===== src/rtl/deserializer.sv =====
// Serial-to-parallel receive stage: rebuilds MSB-first bit streams into left-justified words,
// emitting full words after DATA_W bits and flushing partial words after an idle gap.
module deserializer #(
    parameter int DATA_W      = 16,
    parameter int GAP_TIMEOUT = 4
) (
    input  logic                      clk_i,
    input  logic                      arst_i,
    input  logic                      ser_data_i,
    input  logic                      ser_data_val_i,
    output logic [DATA_W-1:0]         deser_data_o,
    output logic [$clog2(DATA_W):0]   deser_len_o,
    output logic                      deser_data_val_o
);

    localparam int CNT_W    = $clog2(DATA_W);
    localparam int LEN_W    = CNT_W + 1;
    localparam int GAP_W    = 8;
    localparam int GAP_LAST = (GAP_TIMEOUT > 0) ? GAP_TIMEOUT - 1 : 0;

    logic [DATA_W-1:0] r_sh;
    logic [CNT_W-1:0]  r_cnt;
    logic [GAP_W-1:0]  r_gap;
    logic [DATA_W-1:0] r_data;
    logic [LEN_W-1:0]  r_len;
    logic              r_val;

    logic [DATA_W-1:0] w_sh_next;
    logic              w_word_done;
    logic              w_idle_pending;
    logic              w_flush;
    logic [LEN_W-1:0]  w_shamt;
    logic [DATA_W-1:0] w_flush_data;

    assign w_sh_next      = {r_sh[DATA_W-2:0], ser_data_i};
    assign w_word_done    = ser_data_val_i && (r_cnt == CNT_W'(DATA_W - 1));
    // Idle cycles only count while a partial word is pending and flushing is enabled.
    assign w_idle_pending = !ser_data_val_i && (r_cnt != '0) && (GAP_TIMEOUT > 0);
    assign w_flush        = w_idle_pending && (r_gap == GAP_W'(GAP_LAST));
    assign w_shamt        = LEN_W'(DATA_W) - {1'b0, r_cnt};
    assign w_flush_data   = r_sh << w_shamt;

    always_ff @(posedge clk_i or posedge arst_i) begin
        if (arst_i) begin
            r_sh   <= '0;
            r_cnt  <= '0;
            r_gap  <= '0;
            r_data <= '0;
            r_len  <= '0;
            r_val  <= 1'b0;
        end else begin
            r_val <= 1'b0;
            if (ser_data_val_i) begin
                r_sh  <= w_sh_next;
                r_gap <= '0;
                if (w_word_done) begin
                    r_data <= w_sh_next;
                    r_len  <= LEN_W'(DATA_W);
                    r_val  <= 1'b1;
                    r_cnt  <= '0;
                end else begin
                    r_cnt <= r_cnt + 1'b1;
                end
            end else if (w_flush) begin
                r_data <= w_flush_data;
                r_len  <= {1'b0, r_cnt};
                r_val  <= 1'b1;
                r_cnt  <= '0;
                r_gap  <= '0;
            end else if (w_idle_pending) begin
                r_gap <= r_gap + 1'b1;
            end
        end
    end

    assign deser_data_o     = r_data;
    assign deser_len_o      = r_len;
    assign deser_data_val_o = r_val;

endmodule


===== config.mk =====
export PLATFORM = ihp-sg13g2
export DESIGN_NAME = deserializer
export DESIGN_NICKNAME = d
export VERILOG_FILES = /design/src/rtl/deserializer.sv
export SDC_FILE = /design/constraint.sdc
export NUM_CORES = 1
export LEC_CHECK = 0
export BUFFER_PORTS_ARGS = -buffer_cell sg13g2_buf_4
export CAP_MARGIN = 20
export CORE_ASPECT_RATIO = 1.25
export CORE_UTILIZATION = 35
export DETAILED_ROUTE_END_ITERATION = 6
export GPL_ROUTABILITY_DRIVEN = 0
export GPL_TIMING_DRIVEN = 1
export PLACE_DENSITY = 0.57
export SKIP_LAST_GASP = 1
export SLEW_MARGIN = 20
export SYNTH_ARGS = -nofsm -noshare
export SYNTH_HDL_FRONTEND = slang
export SYNTH_SLANG_ARGS = --single-unit

===== constraint.sdc =====
create_clock -name clk_i -period 2 [get_ports clk_i]
set_input_delay 0.4 -clock clk_i [delete_from_list [all_inputs] [get_ports clk_i]]
set_output_delay 0.4 -clock clk_i [all_outputs]
set_load 0.05 [all_outputs]

# ---- After elaboration in Yosys (flattened, before gate mapping)
# Cells that the tools add are included.
# Widths: inputs -> output; s select.
dict set report classes {
  n_eq_ne 3
  n_shift 1
  n_mux 15
  reduce_logical 8
  n_addsub 3
}
# cell n
set ops {}
lappend ops {{$mux 16} 3}
lappend ops {{$mux 8} 3}
lappend ops {{$shl 16x5->16} 1}
lappend ops {{$mux 5} 3}
lappend ops {{$mux 4} 3}
lappend ops {{$add 8x1->8 const B} 1}
lappend ops {{$eq 8x2->1 const B} 1}
lappend ops {{$sub 5x4->5 const A} 1}
lappend ops {{$add 4x1->4 const B} 1}
lappend ops {{$eq 4x4->1 const B} 1}
lappend ops {{$reduce_bool 4->1} 1}
lappend ops {{$logic_and 1x1->1} 3}
lappend ops {{$mux 1} 3}
lappend ops {{$reduce_bool 3->1} 1}
lappend ops {{$ne 2x1->1 const B} 1}
lappend ops {{$reduce_and 2->1} 1}
lappend ops {{$reduce_bool 2->1} 1}
lappend ops {{$logic_not 1->1} 1}
dict set report totals {
  regBits 50
  out_inout_bits 22
  inputBits 4
  wordCells 36
}

# ---- Depth between registers and ports, before layout
# Gate-level depths: netlist (run 1).
dict set report depth {
  ltp_word 5
  depth_mapped 8
  depth_no_buf 6
}

# ---- Least setup slack after synthesis (run 1)
# No wires, ideal clock.
dict set report synth_path {
  path_kind {input -> register}
  startpoint {in ser_data_val_i}
  endpoint {reg r_data[14] (netlist: deser_data_o[14])}
  t_required_ns 1.877
  setup_time_ns 0.123
  setup_slack_ns 0.643
  n_path_buf 2
  cell_stages 7
  arrival_ns 1.234
  path_cell_list {buf_1 or4_1 or4_2 nor2b_2 buf_8 a22oi_1 o21ai_1}
}
dict set report synth_between {
  elab_chain_cells 5
  word_cells_on_any_way 8
  classes_between {1 x eq/ne; 1 x mux; 6 x reduce/logical}
}
# element line_no
set synth_lines {}
lappend synth_lines {{start: declaration} 10} ;# input logic ser_data_val_i,
lappend synth_lines {{$logic_not 1->1} 38} ;# assign w_idle_pending = !ser_data_val_i && (r_cnt != '0) && (GAP_TIMEOUT > 0);
lappend synth_lines {{$logic_and 1x1->1} 38}
lappend synth_lines {{$logic_and 1x1->1} 39} ;# assign w_flush = w_idle_pending && (r_gap == GAP_W'(GAP_LAST));
lappend synth_lines {{$reduce_bool 2->1 (no line)} -}
lappend synth_lines {{$reduce_and 2->1 (no line)} -}
lappend synth_lines {{end signal: assignment} 57} ;# r_data <= w_sh_next;
lappend synth_lines {{end signal: assignment} 65} ;# r_data <= w_flush_data;
lappend synth_lines {{end: declaration} 24} ;# logic [DATA_W-1:0] r_data;
# Several ways; a longest one is shown, not always the timed one.
# A chain may end at the register's enable or synchronous reset.

# ---- Worst setup path after layout (run 1)
dict set report layout_path {
  startpoint {reg r_cnt[1]}
  endpoint {reg r_data[13] (netlist: deser_data_o[13])}
}
dict set report layout_between {
  elab_chain_cells 5
  word_cells_on_any_way 12
  classes_between {1 x add/sub; 2 x eq/ne; 1 x shift; 2 x mux; 6 x reduce/logical}
}
# element line_no
set layout_lines {}
lappend layout_lines {{start: declaration} 22} ;# logic [CNT_W-1:0] r_cnt;
lappend layout_lines {{start signal: assignment} 62} ;# r_cnt <= r_cnt + 1'b1;
lappend layout_lines {{parallel branches: the longest is 5 deep, another holds $sub 5x4->5} -}
# Several ways; the timed one is not identified. The select of a mux whose other input is x is not followed.

==> results of run 1 <==
metal layers:
layer / track usage / vias to the layer above
Metal5: 0 / -
Metal4: 0.00210 / 0
Metal3: 0.0795 / 72
Metal2: 0.157 / 1084
Metal1: - / 1218
cells in the final DEF (no fill, tap or decap), drive strengths merged:
cell type,n
xnor2,4
nand4,1
inv,30
nor2,17
mux4,12
dfrbpq,50
o21ai,32
nand3b,1
nand3,9
or4,2
and2,5
nand2b,5
a21o,8
a22oi,19
nor2b,8
nor4,1
or2,3
a221oi,7
nor3,5
a21oi,8
and3,4
xor2,4
or3,3
nand2,18
mux2,21
and4,1
buf,71
path summary, 6_finish.rpt:
path,end,slack (ps)
max,deser_data_o[13],390
max in group asynchronous,deser_len_o[0],1000
min reg2reg,deser_data_o[5],290
min,deser_data_o[5],290
max reg2reg,deser_data_o[13],390
min in group asynchronous,r_sh[10],470
registers in the layout, indices dropped and copies added (netlist names):
name / flops
deser_data_o: 16
r_gap: 8
r_cnt: 4
deser_len_o: 5
r_sh: 16
deser_data_val_o: 1
critical path, cell delays in order (launching register included):
cell and delay [ps]:
dfrbpq_1 200, buf_1 160, buf_1 160, buf_1 270, mux4_1 350, a221oi_1 180
o21ai_1 90, a22oi_1 80
kinds of logic after synthesis:
kind of cell	after synthesis
and+or+nand+nor	83
buffers and inverters	43
DFF	50
muxes	33
xor gates and xnor gates	8
AOI/OAI and AO/OA	74
power groups by stage:
stage,sequential [W],clock (W),combinational [W]
2_1_floorplan,0.00216,0,0.000883
3_3_place_gp,0.00194,0,0.00155
3_5_place_dp,0.00194,0,0.00155
4_1_cts,0.00192,0.000409,0.00156
5_1_grt,0.00195,0.000441,0.00166
6_report,0.00192,0.000390,0.00155
metrics by stage:
step	hold slack, ps	total power, W	setup WS, ps	cell area, um^2
after CTS	292	0.00389	393	5880
after floorplan	300	0.00305	518	5280
after global placement	276	0.00349	444	5710
final	285	0.00386	390	5880
after detailed placement	279	0.00349	411	5710
after global routing	297	0.00405	285	5880
final cells by class:
cell class                 count  area [um^2]
fill                         902         8600
multi-input combinational    198         2500
sequential                    50         2450
timing repair buffer          62          631
inverter                      24          136
clock buffer                   9          131
clock inverter                 6         32.7
==> metrics, run 1 <==
max-fanout violation count=0; Slew headroom=0.873; diode count=0; GRT Total Usage=0.0568; fmax=just over 0.6 GHz; Top Ports=26; internal power=0.00263 W; Crit Reg-Reg Startpoint=r_cnt[1]; Worst-Skew Late Latency=230 ps; xor/xnor share of the synthesized area=0.0220; Vias/cell=6.80; Clock Power Share=0.101; Max Buffers Root-to-Sink=2; Worst Skew=about 4.8 ps; vias in the first global route=2376; Seq/Total Area, Yosys=0.464; YS warnings=1; cell taking the most area after synthesis=dfrbpq_1; Yosys cell types=35; CTS clk-pin slew, worst paths=around 50 ps; non-filler cells, final=~350; Top Metal Used=Metal4; count leader, synth=dfrbpq_1; measured slew at the worst slew-check pin=between 300 and 400 ps; utilization after layout=0.406; syn_nets=295; final slew viol count=0; initial core utilization=0.365; initial antenna violation count=0; # nets final=roughly 350; final hold vios=0; Mapped Cells=just under 300; htree depth=3; clock tree from TritonCTS=built; TritonCTS Buffers=9; largest family of logic cells by synthesized area=multiplexers; hold depth=2; hold crit path type=reg2reg; vias=~2400; Logic pwr share=0.402; CTS Root Buffer Type=buf_4; Pwr per Cell Area=about 660 nW/um^2; post-synthesis simple-gate area fraction=0.144; Setup Fix Bufs, Post-CTS=0; Metal4 WL=roughly 580 um; post-synthesis compound-gate area fraction=0.148; first-pass GRT wire length=~16000 um; crit path capture type=flip-flop; Seq cells post-synth=50; top_reg_cell synth=dfrbpq_1; Metal3 routed WL=4040 um; post-DP HPWL=approximately 8000 um; grt total ovfl=0; max-cap viol count=0; wl on Metal2=5280 um; Hold Buf Count CTS=0; Syn Std Cell Area=5280 um^2; Routed Wire Length=slightly below 10000 um; Setup crit start=r_cnt[1]; share of cells above drive strength 1=0.117; R2R cell count=7; ranking of synthesized cells by area=dfrbpq_1 (46%), mux4_1 (8.7%), mux2_1 (7.2%); hold path start=deser_data_o[5]; Final ANT Viol Nets=0; switching pwr=between 0.001 and 0.0015 W; FP Rows=35; post-cts resize count=0; Lkg Pwr=564 nW; Residual DRC=0; number of port buffers=25; RSZ-0062 raised after global routing=false; Critical Path Fanout Max=8; sw frac=0.318; final period utilization=0.805; Initial DRT Pass Iterations=4; kind of critical path=reg2reg; Core ar.=~14000 um^2; die height=172 um; most frequent cells after synthesis=dfrbpq_1 (50), o21ai_1 (32), inv_1 (23), mux2_1 (21), a22oi_1 (19); Sequential Power Share=0.497; status=complete, no violations; largest net degree at the start of global routing=9; Setup crit start kind=flip-flop; Final setup viols=0; Layout area overhead=11.2%; arrival time worst endpoint=around 1700 ps; Well Taps=0; VDD IR max=roughly 5.0 mV; placed cells=approximately 330; final setup TNS=0 ps; die area=25000 um^2; Synth top area share=0.464; Die X=between 100 and 150 um; post-synthesis mux area share=0.159; Critical Path RT=2100 ps; clk sinks=50; Tmin final=approximately 1600 ps; wire length per cell=28.4 um; initial drt markers=approximately 150; mean post-synth cell area=approximately 18 um^2
(Power assumes the default switching activity.)
==> run 2: changes to the inputs <==
==> constraint.sdc (replaced) <==
create_clock -name clk_i -period 1.5 [get_ports clk_i]
set_input_delay 0.3 -clock clk_i [delete_from_list [all_inputs] [get_ports clk_i]]
set_output_delay 0.3 -clock clk_i [all_outputs]
set_load 0.05 [all_outputs]
==> metrics, run 2 (synthesis results as in run 1) <==
Worst Skew=a little over 5 ps; VDD IR max=between 9 and 10 mV; Crit path depth=7; crit-path cells=buf_1 > buf_1 > mux4_1 > a21o_1 > o21ai_1 > o21ai_1 > mux2_1; max incr delay on CP=between 200 and 250 ps; hold depth=2; final hold vios=0; Critical Path Fanout Max=8; utilization after layout=0.412; first-pass GRT wire length=approximately 16000 um; GRT Total Usage=0.0584; htree depth=3; Metal4 WL=between 700 and 800 um; kind of critical path=reg2reg; crit path capture type=flip-flop; Worst-Skew Late Latency=approximately 230 ps; Vias/cell=between 6 and 7; grt total ovfl=0; commonest non-fill, non-tap cells in the layout=dfrbpq_1 (50), buf_4 (35), buf_1 (34); final setup TNS=0 ps; TritonCTS Buffers=9; diode count=0; post-cts resize count=0; Top Ports=26; status=complete, no violations; RSZ-0062 raised after global routing=false; Layout area overhead=13.0%; Slew headroom=0.892; share of cells above drive strength 1=0.141; Setup Fix Bufs, Post-CTS=0; wire length per cell=29.1 um; Max Buffers Root-to-Sink=2; final period utilization=0.921; hold crit path type=in2reg; measured slew at the worst slew-check pin=around 270 ps; Initial DRT Pass Iterations=4; Final setup viols=0; Die X=~140 um; CTS clk-pin slew, worst paths=about 50 ps; final slew viol count=0; number of buffers and inverters on the critical path=2; die height=between 150 and 200 um; # nets final=355; clk sinks=50; Critical Path RT=about 1600 ps; initial drt markers=between 150 and 200; Well Taps=0; Residual DRC=0; initial antenna violation count=0; FP Rows=35; R2R cell count=7; CTS Root Buffer Type=buf_4; clock tree from TritonCTS=built; Core ar.=14500 um^2; slowest cell on the critical path=buf_1; most common cell after layout, fill and taps aside=dfrbpq_1; Tmin final=between 1000 and 1500 ps; die area=25000 um^2; vias in the first global route=between 2000 and 2500; worst setup margin=between 100 and 150 ps; Pwr per Cell Area=approximately 870 nW/um^2; wl on Metal2=between 5000 and 6000 um; max-fanout violation count=0; Lkg Pwr=about 560 nW; Metal3 routed WL=4030 um; Final ANT Viol Nets=0; dpl ws=approximately 160 ps; Routed Wire Length=around 10000 um; initial core utilization=0.365; arrival time worst endpoint=1500 ps; fmax=0.724 GHz; Hold Buf Count CTS=0; vias=approximately 2400; post-DP HPWL=8080 um; largest net degree at the start of global routing=9; CP top delay family=buffers and inverters; max-cap viol count=0; Setup crit start kind=flip-flop; number of port buffers=25
run 2: cell types whose count changed in the layout (fill, tap and decap cells not counted):
cell	change
buf_2	+6
buf_1	-3
buf_4	+1
buf_8	+2
run 2: path summary, 6_finish.rpt:
| path | start | endpoint | slack [ps] |
|---|---|---|---|
| max | r_cnt[0] | deser_data_o[7] | 120 |
| min in group asynchronous | arst_i | r_sh[8] | 430 |
| max reg2reg | r_cnt[0] | deser_data_o[7] | 120 |
| min reg2reg | deser_data_o[5] | deser_data_o[5] | 290 |
| max in group asynchronous | arst_i | deser_data_o[5] | 720 |
| min | ser_data_i | r_sh[0] | 260 |
run 2: where the power goes:
group	total, W	internal [W]	switching, W
Combinational	0.00208	0.000971	0.00111
Sequential	0.00258	0.00233	0.000249
Clock	0.000526	0.000233	0.000292
Total	0.00519	0.00353	0.00165
run 2: layout make-up:
class / count / area [um^2]
multi-input cells: 198 / 2500
flip-flops and latches: 50 / 2450
clock buffers: 9 / 131
repair buffers: 68 / 726
clock inverters: 6 / 32.7
fillers: 888 / 8510
inverters: 24 / 136
run 2: per-stage QoR:
stage / hold WS (ps) / std cells / instance area (um^2) / total power (W)
after detailed placement: 279 / 340 / 5810 / 0.00470
after CTS: 244 / 355 / 5970 / 0.00522
final: 261 / 355 / 5970 / 0.00519
after floorplan: 300 / 291 / 5280 / 0.00406
after global placement: 276 / 340 / 5810 / 0.00468
after global routing: 238 / 355 / 5970 / 0.00545
run 2: metal layers:
layer,vias up,global-route usage,share of wire
Metal5,-,0,0.0034
Metal1,1228,-,-
Metal3,70,0.0810,0.39
Metal2,1096,0.164,0.53
Metal4,3,0.000762,0.077
==> run 3: changes to the inputs <==
==> constraint.sdc (replaced) <==
create_clock -name clk_i -period 1.6 [get_ports clk_i]
set_input_delay 0.32 -clock clk_i [delete_from_list [all_inputs] [get_ports clk_i]]
set_output_delay 0.32 -clock clk_i [all_outputs]
set_load 0.05 [all_outputs]
==> metrics, run 3 (synthesis results as in run 1) <==
VDD IR max=approximately 14 mV; Critical Path RT=roughly 1700 ps; wire length per cell=around 28 um; clk sinks=50; post-DP HPWL=7870 um; Slew headroom=0.874; final period utilization=0.917; Worst Skew=between 4 and 5 ps; hold path start=ser_data_i; max incr delay on CP=300 ps; Setup crit start kind=flip-flop; reg2reg end=deser_data_o[8]; Die X=about 140 um; die area=25000 um^2; kind of critical path=reg2reg; final hold vios=0; placed cells=approximately 340; Core ar.=approximately 14000 um^2; Final ANT Viol Nets=0; RSZ-0062 raised after global routing=false; final setup TNS=0 ps; Top Ports=26; vias=2349; htree depth=3; crit-path cells=buf_2 > buf_2 > buf_1 > mux4_1 > o21ai_1 > o21ai_1 > a22oi_1 > a21oi_1; Final setup viols=0; crit path capture type=flip-flop; Lkg Pwr=between 500 and 600 nW; Min-Delay Endpoint=r_sh[0]; clock tree from TritonCTS=built; initial antenna violation count=0; non-filler cells, final=354; Setup Fix Bufs, Post-CTS=0; # nets final=around 350; Crit Reg-Reg Startpoint=r_cnt[1]; GRT Total Usage=0.0584; post-cts resize count=0; hold crit path type=in2reg; number of port buffers=25; cell area after layout=5930 um^2; Residual DRC=0; share of cells above drive strength 1=0.130; FP Rows=35; worst setup margin=between 100 and 150 ps; arrival time worst endpoint=between 1500 and 2000 ps; TritonCTS Buffers=9; vias in the first global route=between 2000 and 2500; dpl ws=roughly 160 ps; CTS clk-pin slew, worst paths=about 50 ps; grt total ovfl=0; Pwr per Cell Area=a little over 800 nW/um^2; max-cap viol count=0; measured slew at the worst slew-check pin=between 300 and 400 ps; initial core utilization=0.365; slowest cell on the critical path=mux4_1; filler cell count in the final layout=909; largest net degree at the start of global routing=9; placed cell areas=roughly 5800 um^2; most common cell after layout, fill and taps aside=dfrbpq_1; hold_ws=276 ps; diode count=0; Layout area overhead=12.3%; max-fanout violation count=0; Critical Path Fanout Max=8; slack of the worst reg-to-reg path=around 130 ps; initial drt markers=between 100 and 150; Well Taps=0; die height=about 170 um; Routed Wire Length=~10000 um; Vias/cell=approximately 6.6; R2R cell count=8; Hold Buf Count CTS=0; commonest non-fill, non-tap cells in the layout=dfrbpq_1 (50), buf_1 (37), buf_4 (36); Worst-Skew Late Latency=approximately 240 ps; Initial DRT Pass Iterations=4; first-pass GRT wire length=about 16000 um; fmax=0.681 GHz; hold depth=2; Max Buffers Root-to-Sink=2; Tmin final=approximately 1500 ps; CTS Root Buffer Type=buf_4; status=complete, no violations; final slew viol count=0
run 3: changes by cell type in the layout (fill, tap and decap cells not counted), sizes merged:
| cell | delta |
|---|---|
| buf | -1 |
run 3: worst max-delay path by stage:
| stage | start | endpoint | slack (ps) | depth (start not counted) |
|---|---|---|---|---|
| after detailed placement | r_cnt[1] | deser_data_o[8] | 160 | 8 |
| after global routing | r_cnt[1] | deser_data_o[8] | 30 | 8 |
| after global placement | r_cnt[1] | deser_data_o[8] | 200 | 8 |
| final | r_cnt[1] | deser_data_o[8] | 130 | 8 |
| after floorplan | arst_i | deser_data_o[0] | 200 | 1 |
| after CTS | r_cnt[1] | deser_data_o[8] | 140 | 8 |
run 3: metrics by stage:
step	utilization	power (W)
after global placement	0.398	0.00438
final	0.410	0.00485
after floorplan	-	0.00381
after detailed placement	0.398	0.00438
after CTS	0.410	0.00489
after global routing	0.410	0.00510
run 3: layout make-up:
| class | instances | area (um^2) | share of cell area |
|---|---|---|---|
| repair buffers | 67 | 688 | 0.116 |
| flip-flops and latches | 50 | 2450 | 0.413 |
| multi-input cells | 198 | 2500 | 0.421 |
| clock inverters | 6 | 32.7 | 0.00550 |
| inverters | 24 | 136 | 0.0229 |
| clock buffers | 9 | 131 | 0.0220 |
run 3: layer usage:
layer,routed length (um),track usage,up-vias
Metal5,38,0,-
Metal4,501,0.00267,2
Metal3,4070,0.0828,60
Metal1,-,-,1216
Metal2,5470,0.160,1071
run 3: worst max-delay path: cells and delay by family, from the launching register on:
family / cells / cell delay, ps
AO/OA/AOI/OAI: 4 / 320
multiplexers: 1 / 300
flip-flops: 1 / 220
buffers and inverters: 3 / 510
run 3: power by group:
part | switching (W) | internal (W)
Combinational | 0.00105 | 0.000897
Sequential | 0.000210 | 0.00218
Clock | 0.000281 | 0.000219
Total | 0.00154 | 0.00330
